**src/rtl/alu16_sequencer_if.sv**
```systemverilog
// alu16_sequencer_if: request/result bus plus the 8-bit ALU operand bus of the 16-bit op sequencer
interface alu16_sequencer_if;
  logic start;
  logic [1:0] op;
  logic [15:0] opa;
  logic [15:0] opb;
  logic [7:0] alu_a;
  logic [7:0] alu_b;
  logic alu_sub;
  logic alu_cin;
  logic [7:0] alu_res;
  logic alu_cout;
  logic alu_hout;
  logic busy;
  logic done;
  logic [15:0] result;
  logic [3:0] flags_out;
  logic [3:0] flags_we;
  modport master (
    output start, op, opa, opb, alu_res, alu_cout, alu_hout,
    input alu_a, alu_b, alu_sub, alu_cin, busy, done, result, flags_out, flags_we
  );
  modport slave (
    input start, op, opa, opb, alu_res, alu_cout, alu_hout,
    output alu_a, alu_b, alu_sub, alu_cin, busy, done, result, flags_out, flags_we
  );
endinterface

```
**src/rtl/alu16_sequencer.sv**
```systemverilog
// alu16_sequencer: runs 16-bit ADD/INC/DEC ops as two chained passes through the 8-bit ALU
module alu16_sequencer (
  input logic CLK,
  input logic RESET,
  alu16_sequencer_if.slave bus
);
  typedef enum logic [1:0] {IDLE, LOW, HIGH, DONE} state_t;
  localparam logic [1:0] ADD_HL = 2'd0, ADD_SP_E = 2'd1, DEC16 = 2'd3;
  state_t state, state_n;
  logic [1:0] op_q;
  logic [15:0] a_q, b_q;
  logic lo_c, lo_h;
  // state register; reset drops any op in flight and any coincident start
  always_ff @(posedge CLK) state <= RESET ? IDLE : state_n;
  // fixed four-cycle walk, start only honoured from IDLE
  always_comb state_n = state == IDLE ? (bus.start ? LOW : IDLE) : state == LOW ? HIGH : state == HIGH ? DONE : IDLE;
  // ALU drive per pass; INC/DEC use b=1 on the low pass, DEC16 subtracts with cin=1 so lo_c means no borrow
  always_comb begin
    bus.alu_a = state == LOW ? a_q[7:0] : state == HIGH ? a_q[15:8] : 8'h00;
    bus.alu_b = state == LOW ? (op_q[1] ? 8'h01 : b_q[7:0]) :
                state == HIGH ? (op_q == ADD_HL ? b_q[15:8] : op_q == ADD_SP_E ? {8{b_q[7]}} : 8'h00) : 8'h00;
    bus.alu_sub = (state == LOW || state == HIGH) && op_q == DEC16;
    bus.alu_cin = state == LOW ? op_q == DEC16 : state == HIGH && lo_c;
    bus.busy = state != IDLE;
    bus.done = state == DONE;
    bus.flags_we = state != DONE ? 4'b0000 : op_q == ADD_HL ? 4'b0111 : op_q == ADD_SP_E ? 4'b1111 : 4'b0000;
  end
  // operand latch, per-pass result capture and flag formation at the end of the high pass
  always_ff @(posedge CLK) begin
    if (RESET) begin
      op_q <= '0;
      a_q <= '0;
      b_q <= '0;
      lo_c <= 1'b0;
      lo_h <= 1'b0;
      bus.result <= '0;
      bus.flags_out <= '0;
    end else begin
      if (state == IDLE && bus.start) begin
        op_q <= bus.op;
        a_q <= bus.opa;
        b_q <= bus.opb;
      end
      if (state == LOW) begin
        bus.result[7:0] <= bus.alu_res;
        lo_c <= bus.alu_cout;
        lo_h <= bus.alu_hout;
      end
      if (state == HIGH) begin
        bus.result[15:8] <= bus.alu_res;
        bus.flags_out <= op_q == ADD_HL ? {2'b00, bus.alu_hout, bus.alu_cout} :
                         op_q == ADD_SP_E ? {2'b00, lo_h, lo_c} : 4'b0000;
      end
    end
  end
endmodule
```
**src/flat_wrapper.sv**
```systemverilog
// flat-port wrapper written by rule: the top's interface ports become plain ports
module alu16_sequencer_flat 
  (CLK, RESET, bus_start, bus_op, bus_opa, bus_opb, bus_alu_res, bus_alu_cout, bus_alu_hout, bus_alu_a, bus_alu_b, bus_alu_sub, bus_alu_cin, bus_busy, bus_done, bus_result, bus_flags_out, bus_flags_we);
  alu16_sequencer_if bus_i ();
  input logic CLK;
  input logic RESET;
  input wire logic [$bits(bus_i.start)-1:0] bus_start;
  input wire logic [$bits(bus_i.op)-1:0] bus_op;
  input wire logic [$bits(bus_i.opa)-1:0] bus_opa;
  input wire logic [$bits(bus_i.opb)-1:0] bus_opb;
  input wire logic [$bits(bus_i.alu_res)-1:0] bus_alu_res;
  input wire logic [$bits(bus_i.alu_cout)-1:0] bus_alu_cout;
  input wire logic [$bits(bus_i.alu_hout)-1:0] bus_alu_hout;
  output wire logic [$bits(bus_i.alu_a)-1:0] bus_alu_a;
  output wire logic [$bits(bus_i.alu_b)-1:0] bus_alu_b;
  output wire logic [$bits(bus_i.alu_sub)-1:0] bus_alu_sub;
  output wire logic [$bits(bus_i.alu_cin)-1:0] bus_alu_cin;
  output wire logic [$bits(bus_i.busy)-1:0] bus_busy;
  output wire logic [$bits(bus_i.done)-1:0] bus_done;
  output wire logic [$bits(bus_i.result)-1:0] bus_result;
  output wire logic [$bits(bus_i.flags_out)-1:0] bus_flags_out;
  output wire logic [$bits(bus_i.flags_we)-1:0] bus_flags_we;
  assign bus_i.start = bus_start;
  assign bus_i.op = bus_op;
  assign bus_i.opa = bus_opa;
  assign bus_i.opb = bus_opb;
  assign bus_i.alu_res = bus_alu_res;
  assign bus_i.alu_cout = bus_alu_cout;
  assign bus_i.alu_hout = bus_alu_hout;
  assign bus_alu_a = bus_i.alu_a;
  assign bus_alu_b = bus_i.alu_b;
  assign bus_alu_sub = bus_i.alu_sub;
  assign bus_alu_cin = bus_i.alu_cin;
  assign bus_busy = bus_i.busy;
  assign bus_done = bus_i.done;
  assign bus_result = bus_i.result;
  assign bus_flags_out = bus_i.flags_out;
  assign bus_flags_we = bus_i.flags_we;
  alu16_sequencer u_core (.CLK(CLK), .RESET(RESET), .bus(bus_i));
endmodule
```
**config.mk**
```make
export PLATFORM = ihp-sg13g2
export DESIGN_NAME = alu16_sequencer_flat
export DESIGN_NICKNAME = d
export VERILOG_FILES = /design/src/rtl/alu16_sequencer_if.sv /design/src/rtl/alu16_sequencer.sv /design/src/flat_wrapper.sv
export SDC_FILE = /design/constraint.sdc
export NUM_CORES = 1
export LEC_CHECK = 0
export BUFFER_PORTS_ARGS = -buffer_cell sg13g2_buf_2
export CORE_ASPECT_RATIO = 1.1
export CORE_MARGIN = 18
export CORE_UTILIZATION = 34
export DETAILED_ROUTE_END_ITERATION = 12
export GPL_ROUTABILITY_DRIVEN = 0
export PLACE_DENSITY = 0.58
export REMOVE_ABC_BUFFERS = 1
export SLEW_MARGIN = 20
export SYNTH_ARGS = -nofsm -noshare
export SYNTH_HDL_FRONTEND = slang
export SYNTH_SLANG_ARGS = --single-unit
```
**constraint.sdc**
```tcl
create_clock -name CLK -period 1.97 [get_ports CLK]
set_input_delay 0.394 -clock CLK [delete_from_list [all_inputs] [get_ports CLK]]
set_output_delay 0.394 -clock CLK [all_outputs]
set_load 0.03 [all_outputs]
```
==> results of run 1 <==
-- Yosys cell counts, drive strengths merged --
cell,number,area share [%]
tielo,1,0.14
nand2b,2,0.35
a221oi,2,0.55
a21oi,56,9.7
nor2b,5,0.93
o21ai,43,7.4
nor3,2,0.35
nor2,5,0.83
nand2,38,5.2
inv,10,1.3
a22oi,16,3.3
nand3,35,6.0
and2,2,0.35
buf,35,9.7
dfrbpq,56,52
tiehi,1,0.14
nand3b,6,1.4
-- state kept, by name, indices dropped and copies added (netlist names) --
| signal | count |
|---|---|
| u_core.b_q | 16 |
| u_core.lo_c | 1 |
| u_core.op_q | 2 |
| u_core.bus.result | 16 |
| u_core.a_q | 16 |
| u_core.lo_h | 1 |
| u_core.state | 2 |
| u_core.bus.flags_out | 2 |
-- routing by layer --
metal	part of all wire, %	vias to the layer above	global-route usage, %	wire [um]
Metal4	1.2	0	0	136
Metal5	0	-	0	0
Metal2	52	1102	14.72	6040
Metal1	-	1404	-	-
Metal3	47	25	10.46	5532
-- tightest hold or removal path: cells and delay by family, from the launching register on --
family	cells	cell delay, ns
compound gates	1	0.05
simple gates	1	0.03
flops	1	0.18
-- placed cells by master (no fill, tap or decap), drive strengths merged --
cell / instances
buf: 138
a21oi: 56
dfrbpq: 56
tiehi: 56
o21ai: 43
nand2: 38
nand3: 35
a22oi: 16
inv: 10
nand3b: 6
nor2b: 5
nor2: 5
nand2b: 2
and2: 2
a221oi: 2
nor3: 2
tielo: 2
-- cells by family after synthesis --
logic type             count (synthesis)  share of synthesized area [%]
DFF                                   56                          52.20
other                                  2                         0.2762
and+or+nand+nor                       95                          15.54
AOI/OAI and AO/OA                    117                          20.94
buffers and inverters                 45                          11.05
-- final timing paths --
| kind | to | slack [ns] | cells past startpoint |
|---|---|---|---|
| max | bus_alu_b[7] | 0.26 | 5 |
| min | u_core.bus.result[15] | 0.30 | 2 |
| max reg2reg | u_core.b_q[10] | 0.75 | 5 |
| min reg2reg | u_core.bus.result[15] | 0.30 | 2 |
-- layout make-up --
type | instances | area, sq um | share of cell area [%]
Multi-Input combinational cell | 212 | 1918 | 30.05
Inverter | 10 | 68.95 | 1.080
Sequential cell | 56 | 2743 | 42.98
Timing Repair Buffer | 129 | 1101 | 17.25
Tie cell | 58 | 420.9 | 6.595
Clock buffer | 9 | 130.6 | 2.047
-- power groups by stage --
stage | Sequential, mW | Combinational [mW] | Clock (mW)
6_report | 1.67 | 0.361 | 0.404
5_1_grt | 1.67 | 0.404 | 0.466
4_1_cts | 1.67 | 0.364 | 0.424
3_5_place_dp | 1.69 | 0.363 | 0
3_3_place_gp | 1.69 | 0.360 | 0
2_1_floorplan | 1.70 | 0.172 | 0
-- stage by stage --
stage	power, mW	cells	utilization (%)	hold WS (ns)	area (sq um)
finish	2.431	474	42.06	0.3027	6383
global route	2.540	474	42.06	0.2979	6383
CTS	2.454	474	42.06	0.3034	6383
detailed placement	2.052	465	41.20	0.2896	6252
global placement	2.047	465	41.20	0.2866	6252
floorplan	1.876	336	-	0.2717	5151
==> impl.org, run 1 <==
** STA
- Pins over their fanout limit :: 0
- Setup Viol. Count Final :: 0
- The worst path in the final design needs a cycle of between 1.5 and 2 ns, including I/O delays and setup.
- After layout, the worst path uses around 87% of the clock period.
- Unrepaired setup endpoints after global routing :: no
- The max-slew violation total from the final report came to 0.
- Across all setup checks in the final design, the least slack found is between 0.2 and 0.3 ns.
- The final number of hold-violating endpoints is 0.
- Maximum operating frequency :: approximately 600 MHz
- Actual slew at the worst max-slew pin :: around 0.26 ns
- Final setup TNS :: 0 ns
- Headroom to the max-slew limit came out at 89.82%.
- Clock skew on the completed layout was measured at 0.004013 ns.

** Power
- Switching Share :: 20.75%
- Internal cell power :: a little under 2 mW
- Clk network pwr share :: ~17%
- Power density relative to cell area :: roughly 380 nW/um^2
- Summed over all nets, the switching power comes to about 0.50 mW.
- Combinational share of power :: between 10% and 20%
- Across the VDD grid, the largest voltage drop is just over 4000 uV.
- Reg power frac :: about two thirds
- Static leakage :: about 570 nW

** CTS
- Maximum buffer depth of the clock tree :: 2
- Clock tree synthesis selected as its root buffer the cell buf_4.
- Clock transition at the registers of the reported paths :: 0.05 ns
- Total setup buffers inserted after CTS :: 0
- TritonCTS clock tree :: done
- The H-tree was split into 3 levels.
- Total number of clock tree sinks :: between 50 and 60
- Number of resized instances in the post-cts repair step :: 0
- Hold_buf cts :: 0
- Clock latency on the worst-skew pair :: 0.24 ns
- In this run, CTS created clock tree buffers numbering 9.

** Worst setup path
- The worst setup path is launched from a flip-flop.
- Broken down by cell family, the worst path's largest delay share belongs to buffers and inverters.
- Critical path class :: flip-flop to primary output
- Slowest-stage cell, CP :: dfrbpq_1
- Kind of capture point of the worst setup path :: primary output
- Required time at the endpoint of the critical path :: between 1.5 and 2 ns
- Walking the worst path, the cells encountered are nor2b_1 > buf_2 > a22oi_1 > a21oi_1 > buf_2.
- In this run the critical register-to-register path is launched from u_core.state[0].
- Peak per-stage delay on the critical path :: 0.25 ns
- Buffering stage count on the worst path with inverters included :: 2
- Top cell by count, worst path :: buf_2
- First element of the critical path :: u_core.state[0]
- Of all nets on the critical path, the largest fanout is 8.
- Critical path arrival :: between 1 and 1.5 ns

** Logic synthesis
- After synthesis the cells add up to approximately 5300 sq um.
- Post-synthesis sequential element count :: between 50 and 60
- Post-synthesis sequential area ratio :: a little over half
- Dividing the synthesized area by the synthesized cell count gives about 17 sq um.
- Synthesis instantiated 24 different standard cells from the library.
- For this run, the number of Yosys warnings is 1.
- Synthesis produced approximately 320 cells.

** Finish
- The post-route netlist has approximately 22% of its cells at a drive strength greater than 1.
- After the last flow step, the layout net total stands at 523.
- From synthesis to final layout, the design area changed by 21.44%.
- Fill cell count :: 980
- 0 antenna diodes ended up in the layout.

** Global route
- Global route total overflow :: 0
- Entering global routing, the biggest net connects 9 pins.
- In the global route stage, overall resource usage came out at between 6 and 7%.
- Antenna violations before repair :: 0
- First-pass GRT wire length :: between 15,000 and 20,000 um
- The number of global-route vias before repair came to approximately 2,700.

** Placement
- During placement, the flow inserted port buffers numbering 88.
- Half-perimeter wire length after detailed placement :: 9380 um
- Setup slack at placement :: roughly 0.55 ns

** Route
- Detailed routing inserted a total of 2,531 vias.
- Before antenna repair, the detailed router went through 4 iterations.
- Per-cell via count in the routed design :: around 5.3
- Per-cell routed wire length :: 24.70 um
- After the first detailed-routing iteration, the DRC count stood at a little over 80.
- In the routed design, unresolved DRC markers number 0.
- In this run the remaining antenna-violating nets after routing total 0.
- WL final :: between 10,000 and 15,000 um

** Min path
- The min-delay analysis places its worst path in the category flip-flop to flip-flop.
- Worst Min Path Start :: u_core.bus.result[15]

** Floorplan
- During I/O placement, the number of pins put on the boundary was 91.
- The floorplan step defined a die boundary enclosing roughly 26,000 sq um.
- CORE AREA :: about 15,000 sq um
- Initial core utilization :: between 30 and 40%
- For this floorplan the total number of well-tap instances is 0.
- Standard-cell rows :: 34
- Vertical die dimension :: 166.4 um
- Die width :: roughly 150 um

** Status
- Outcome :: complete, no violations

** Run
- Max-cap violations in this run came to 0.
No activity file was read; power rests on OpenSTA's default activity.
==> inputs of run 2 (changes only) <==
Settings changed: CTS_BUF_LIST set to sg13g2_buf_16, PLACE_DENSITY 0.58 to unset, PLACE_DENSITY_LB_ADDON set to 0.08.
==> impl.org, run 2 (synthesis results as in run 1) <==
** Worst setup path
- Reg2reg setup slack :: 0.79 ns (was 0.75 ns)
- Critical Path, Cell by Cell: nor2b_1 > buf_1 > nand3b_1 > o21ai_1 > buf_2 (was nor2b_1 > buf_2 > a22oi_1 > a21oi_1 > buf_2).
- Required time at the endpoint of the critical path :: 1.58 ns (about the same)
- Worst Setup Start Kind :: flip-flop (unchanged)
- Worst-path maximum fanout :: 8 (unchanged)
- Kind of capture point of the worst setup path :: primary output (unchanged)
- Slowest-stage cell, CP :: nor2b_1 (was dfrbpq_1)
- The critical path's largest stage delay came to 0.36 ns (was 0.25 ns).
- Critical path arrival :: 1.30 ns (was 1.31 ns)
- Critical path class :: flip-flop to primary output (unchanged)

** STA
- The final-report setup violation count was 0 (unchanged).
- The transition time at the pin with the least slew margin was 0.3647 ns (was 0.2553 ns).
- The clock tree skew after final layout is 0.002512 ns (was 0.004013 ns).
- The final number of hold-violating endpoints is 0 (unchanged).
- Slew Limit Headroom :: 85.46% (was 89.82%)
- Final setup TNS :: 0 ns (unchanged)
- The fmax is 588.7 MHz (was 586.4 MHz).
- The final clock period utilization by the worst path is 86.23% (was 86.56%).
- Max-slew violation total from the final report :: 0 (unchanged)
- Post-layout minimum cycle time :: 1.699 ns (was 1.705 ns)
- Unrepaired setup endpoints after global routing :: no (unchanged)
- Pins over their fanout limit :: 0 (unchanged)

** Floorplan
- Standard-cell rows :: 34 (unchanged)
- Initial core utilization :: 34.64% (unchanged)
- The full die area is 25,720 sq um (unchanged).
- The number of top-level pins is 91 (unchanged).
- Die width :: 154.6 um (unchanged)
- Vertical die dimension :: 166.4 um (unchanged)
- Tap cell count :: 0 (unchanged)
- CORE AREA :: 15,180 sq um (unchanged)

** CTS
- Total setup buffers inserted after CTS :: 0 (unchanged)
- The cell chosen for the clock root was buf_16 (was buf_4).
- Number of resized instances in the post-cts repair step :: 0 (unchanged)
- Total number of clock tree sinks :: 56 (unchanged)
- Clock latency on the worst-skew pair :: 0.16 ns (was 0.24 ns)
- The maximum clock path buffer count was 2 (unchanged).
- Clock transition at the registers of the reported paths :: 0.03 ns (was 0.05 ns)
- The H-tree level count is 3 (unchanged).
- The cts-stage hold buffer count was 0 (unchanged).
- The TritonCTS clock tree is done (unchanged).
- Clock buffer count from CTS :: 9 (unchanged)

** Route
- Number of nets with antenna violations after detailed routing :: 0 (unchanged)
- The number of iterations in the first detailed-routing pass is 4 (unchanged).
- Total routed wire length on the Metal2 layer :: 6120 um (was 6040 um)
- Via total after detailed routing :: 2,567 (was 2,531)
- The Metal4 wirelength from detailed routing is 142 um (was 136 um).
- The post-route DRC violation count came to 0 (unchanged).
- DRC violation total after the first TritonRoute iteration :: 116 (was 81)
- Per-cell routed wire length :: 25.41 um (was 24.70 um)
- The top layer reached by signal wires was Metal4 (unchanged).
- WL final :: 12,090 um (was 11,710 um)
- DR WL Metal3 :: 5830 um (was 5532 um)
- Per-cell via count in the routed design :: 5.393 (was 5.340)

** Min path
- Worst min-delay path category :: flip-flop to flip-flop (unchanged)

** Global route
- The remaining global-route overflow came to 0 (unchanged).
- The wire length of the first global-routing pass came to 19,060 um (was 17,700 um).
- The number of global-route vias before repair came to 2,884 (was 2,680).
- The largest net degree at the start of global routing is 9 (unchanged).
- Global router's overall resource usage :: 6.603% (was 6.187%)
- The number of antenna violations at the first check in global routing came to 0 (unchanged).

** Finish
- The area added between synthesis and finish was 26.96% (was 21.44%).
- Number of inserted diodes :: 0 (unchanged)
- Commonest cells after routing, fill and taps aside: buf_2, a21oi_1, dfrbpq_1, tiehi, o21ai_1 (unchanged).
- Commonest non-fill, non-tap cell in the layout :: buf_2 (unchanged)
- The post-layout net count was 525 (was 523).
- Non-filler instance count after layout :: 476 (was 474)
- Fraction of layout instances using a drive strength above 1 :: 21.85% (was 22.15%)
- Top Registers :: u_core.a_q x16, u_core.b_q x16, u_core.bus.result x16 (unchanged)

** Placement
- Half-perimeter wire length after detailed placement :: 9537 um (was 9380 um)
- The port buffer count is 88 (unchanged).
- Count of placed standard cells including taps :: 467 (was 465)

** Power
- The ratio of total power to cell area is 455.1 nW/um^2 (was 380.9 nW/um^2).
- The largest vdd supply drop is 6229 uV (was 4100 uV).
- Static leakage :: 553.1 nW (was 569.2 nW)

** Run
- The number of violations of the max-capacitance limit was 0 (unchanged).

** Status
- Outcome :: complete, no violations (unchanged)
[run 2: cell types whose count changed in the layout (fill, tap and decap cells not counted)]
cell,change
buf_1,+3
buf_4,-9
buf_16,+9
buf_2,-1
[run 2: per-stage QoR]
step                      hold slack (ns)  utilization, %  worst slack, ns  instance area, sq um  power [mW]
final                              0.2925           43.97           0.2714                  6673       3.037
after global routing               0.3103           43.97           0.1354                  6673       3.151
after CTS                          0.2962           43.97           0.2155                  6673       3.059
after detailed placement           0.2892           41.28           0.4099                  6265       2.055
after global placement             0.2848           41.28           0.4623                  6265       2.052
after floorplan                    0.2717               -           0.3423                  5151       1.876
[run 2: worst paths after layout]
path / from / end / cells past startpoint
worst max-delay path: u_core.state[0] / bus_alu_b[4] / 5
worst min-delay path: u_core.bus.result[12] / u_core.bus.result[12] / 2
worst max register to register: u_core.state[1] / u_core.b_q[14] / 5
worst min register to register: u_core.bus.result[12] / u_core.bus.result[12] / 2
[run 2: critical path: cells and delay by family (launching register included)]
| family | cells | cell delay, ns |
|---|---|---|
| flip-flops | 1 | 0.23 |
| buffers and inverters | 2 | 0.38 |
| AND/OR/NAND/NOR | 2 | 0.47 |
| AO/OA/AOI/OAI | 1 | 0.07 |
[run 2: area by class of cell]
type / count / area, sq um
Sequential cell: 56 / 2743
Clock buffer: 9 / 408.2
Fill cell: 1001 / 8502
Inverter: 10 / 68.95
Timing Repair Buffer: 131 / 1114
Multi-Input combinational cell: 212 / 1918
Tie cell: 58 / 420.9
[run 2: where the power goes]
group / total, mW / switching (mW) / internal, mW
sequential: 1.68 / 0.0325 / 1.65
combinational: 0.363 / 0.241 / 0.122
clock: 0.995 / 0.331 / 0.664
total: 3.04 / 0.604 / 2.43
[run 2: layer usage]
metal,up-vias,GRT usage [%]
Metal3,25,11.13
Metal5,-,0
Metal1,1405,-
Metal2,1137,15.74
Metal4,0,0.01754
==> inputs of run 3 (changes only) <==
Settings changed: SETUP_SLACK_MARGIN set to 0.4.
==> impl.org, run 3 (synthesis results as in run 1) <==
** Status
- Outcome: complete, no violations (unchanged).

** Power
- Overall power after layout :: 3.046 mW (was 3.037 mW)
- Static leakage :: 550.6 nW (was 553.1 nW)
- Power density relative to cell area :: 453.1 nW/um^2 (was 455.1 nW/um^2)
- The largest vdd supply drop came to 6215 uV (was 6229 uV).

** Route
- The number of nets with antenna violations after detailed routing is 0 (unchanged).
- The post-detailed-route wirelength per cell was 25.36 um (was 25.41 um).
- Number of remaining DRC errors :: 0 (unchanged)
- WL final :: 12,170 um (was 12,090 um)
- The number of vias per cell after detailed routing came to 5.371 (was 5.393).
- The iteration-0 DRC count of the detailed router is 111 (was 116).
- Iteration count of the initial detailed-routing pass :: 4 (unchanged)
- Via total after detailed routing :: 2,578 (was 2,567)

** Worst setup path
- The capture point of the worst path was bus_alu_b[5] (was bus_alu_b[4]).
- Slowest-stage cell, CP :: dfrbpq_1 (was nor2b_1)
- The critical path's largest stage delay was 0.24 ns (was 0.36 ns).
- The data arrival at the endpoint of the critical path was 1.10 ns (was 1.30 ns).
- Worst Setup Start Kind :: flip-flop (unchanged)
- Top cell by count, worst path :: buf_2
- Number of cells on the worst reg-to-reg path :: 5 (unchanged)
- Critical path class :: flip-flop to primary output (unchanged)
- Worst-path maximum fanout :: 6 (was 8)
- Critical Path, Cell by Cell :: nor2b_2 > buf_2 > a22oi_1 > o21ai_1 > buf_2 (was nor2b_1 > buf_1 > nand3b_1 > o21ai_1 > buf_2)
- The required arrival time at the worst endpoint came to 1.58 ns (about the same).
- The capture point of the worst reg-to-reg path was u_core.b_q[14] (unchanged).
- The source of the critical timing path is u_core.op_q[0] (was u_core.state[0]).
- The flop-to-flop setup slack was 0.80 ns (was 0.79 ns).
- The startpoint of the worst-slack reg-to-reg timing path is u_core.state[0] (was u_core.state[1]).
- The kind of end point of the critical path is a primary output (unchanged).

** STA
- Final setup TNS :: 0 ns (unchanged)
- Maximum operating frequency :: 670.2 MHz (was 588.7 MHz)
- Unrepaired setup endpoints after global routing: yes (was no).
- The clock tree skew after final layout is 0.002406 ns (was 0.002512 ns).
- The worst slew margin relative to its limit is 90.68% (was 85.46%).
- The final clock period utilization by the worst path is 75.74% (was 86.23%).
- Max-slew violation total from the final report :: 0 (unchanged)
- Post-layout minimum cycle time :: 1.492 ns (was 1.699 ns)
- Actual slew at the worst max-slew pin :: 0.2337 ns (was 0.3647 ns)
- The worst hold slack came to 0.2925 ns (about the same).
- Pins over their fanout limit :: 0 (unchanged)
- The final-report setup violation count came to 0 (unchanged).
- Final Hold Viols :: 0 (unchanged)

** Placement
- Cell area after placement :: 6265 sq um (unchanged)
- Half-perimeter wire length after detailed placement :: 9537 um (unchanged)
- Count of input and output buffers :: 88 (unchanged)

** Floorplan
- The full die area came to 25,720 sq um (unchanged).
- I/O pin count :: 91 (unchanged)
- Initial core utilization :: 34.64% (unchanged)
- The die width was 154.6 um (unchanged).
- The die outline height was 166.4 um (unchanged).
- The placeable core area came to 15,180 sq um (unchanged).
- Standard-cell rows :: 34 (unchanged)
- Tap cell count :: 0 (unchanged)

** Global route
- Metal3 track demand over resource in global routing :: 11.19% (was 11.13%)
- The fraction of Metal4 tracks used by global routing came to 0.01754% (unchanged).
- The remaining global-route overflow is 0 (unchanged).
- Maximum number of pins on one net before global-route repair :: 9 (unchanged)
- Global router's overall resource usage :: 6.645% (was 6.603%)
- The number of antenna violations at the first check in global routing is 0 (unchanged).
- The number of global-route vias before repair is 2,907 (was 2,884).
- Grt Metal2 use :: 15.84% (was 15.74%)
- Most heavily used metal layer in global routing :: Metal2 (unchanged)
- First-pass GRT wire length :: 19,190 um (was 19,060 um)

** Run
- Max_cap viols :: 0 (unchanged)

** Finish
- Area growth, synth to finish :: 27.89% (was 26.96%)
- Total non-filler cell area in the finished layout :: 6722 sq um (was 6673 sq um)
- The leading cell type in the layout, fill and taps excluded is buf_2 (unchanged).
- The number of diodes added for antenna fixing was 0 (unchanged).
- Top Registers: u_core.a_q x16, u_core.b_q x16, u_core.bus.result x16 (unchanged).
- Commonest cells after routing, fill and taps aside :: buf_2, a21oi_1, tiehi (was buf_2, a21oi_1, dfrbpq_1, tiehi, o21ai_1)
- The fraction of final layout cells with drive strength greater than 1 was 23.13% (was 21.85%).
- Fill cell count :: 999 (was 1,001)
- Layout Nets :: 529 (was 525)

** CTS
- The TritonCTS clock tree was done (unchanged).
- The clock net sink count came to 56 (unchanged).
- The number of buffers inserted during clock tree synthesis is 9 (unchanged).
- The maximum clock path buffer count came to 2 (unchanged).
- The clock latency on the worst-skew pair is 0.16 ns (about the same).
- Clock transition at the registers of the reported paths :: 0.03 ns (about the same)
- Clock H-tree levels :: 3 (unchanged)
- The cell chosen for the clock root is buf_16 (unchanged).
- The cts-stage hold buffer count came to 0 (unchanged).

** Min path
- Hold-critical path depth :: 2 (unchanged)
- The type of the worst min-delay path was flip-flop to flip-flop (unchanged).
[run 3: cell count changes in the layout (fill, tap and decap cells not counted)]
| cell | delta |
|---|---|
| buf_2 | +3 |
| nor2b_1 | -2 |
| nor2b_2 | +2 |
| buf_1 | +1 |
| dfrbpq_1 | -1 |
| dfrbpq_2 | +1 |
| nand2b_1 | -1 |
| nand2b_2 | +1 |
[run 3: metal layers]
metal   vias up  part of all wire [%]  routed length (um)
Metal5        -                     0                   0
Metal4        0                  0.62                  75
Metal3       18                    48                5852
Metal2     1147                    51                6244
Metal1     1413                     -                   -
[run 3: worst max-delay path: cells and delay by family, from the launching register on]
family	cells	cell delay [ns]
buffers and inverters	2	0.30
AND/OR/NAND/NOR	1	0.19
AO/OA/AOI/OAI	2	0.21
flip-flops	1	0.24
[run 3: through the flow]
| step | worst slack [ns] | utilization, % | cells |
|---|---|---|---|
| 2_1_floorplan | 0.3423 | - | 336 |
| 3_3_place_gp | 0.4623 | 41.28 | 467 |
| 3_5_place_dp | 0.4099 | 41.28 | 467 |
| 4_1_cts | 0.4142 | 44.24 | 480 |
| 5_1_grt | 0.3825 | 44.30 | 480 |
| 6_report | 0.4779 | 44.30 | 480 |
[run 3: final cells by class]
type,count,area (sq um),area share [%]
tie,58,420.9,6.262
sequential,56,2745,40.84
timing repair buffer,135,1149,17.09
multi-input combinational,212,1931,28.72
clock buffer,9,408.2,6.073
inverter,10,68.95,1.026
[run 3: worst min path at each step]
| stage | startpoint | end | slack (ns) |
|---|---|---|---|
| 5_1_grt | u_core.bus.result[15] | u_core.bus.result[15] | 0.31 |
| 3_5_place_dp | u_core.bus.result[12] | u_core.bus.result[12] | 0.29 |
| 3_3_place_gp | u_core.bus.result[5] | u_core.bus.result[5] | 0.28 |
| 6_report | u_core.bus.result[12] | u_core.bus.result[12] | 0.29 |
| 2_1_floorplan | u_core.lo_h | u_core.lo_h | 0.27 |
| 4_1_cts | u_core.bus.result[12] | u_core.bus.result[12] | 0.30 |
[run 3: where the power goes]
| group | internal, mW | switching, mW | total, mW |
|---|---|---|---|
| sequential | 1.65 | 0.0334 | 1.68 |
| clock | 0.664 | 0.332 | 0.997 |
| combinational | 0.127 | 0.242 | 0.369 |
| total | 2.44 | 0.607 | 3.05 |
[run 3: timing repair]
action / 4_1_cts / 5_1_grt
setup buffers: 4 / 0
endpoints found under the setup margin: 15 / 5
resized for setup: 3 / 3
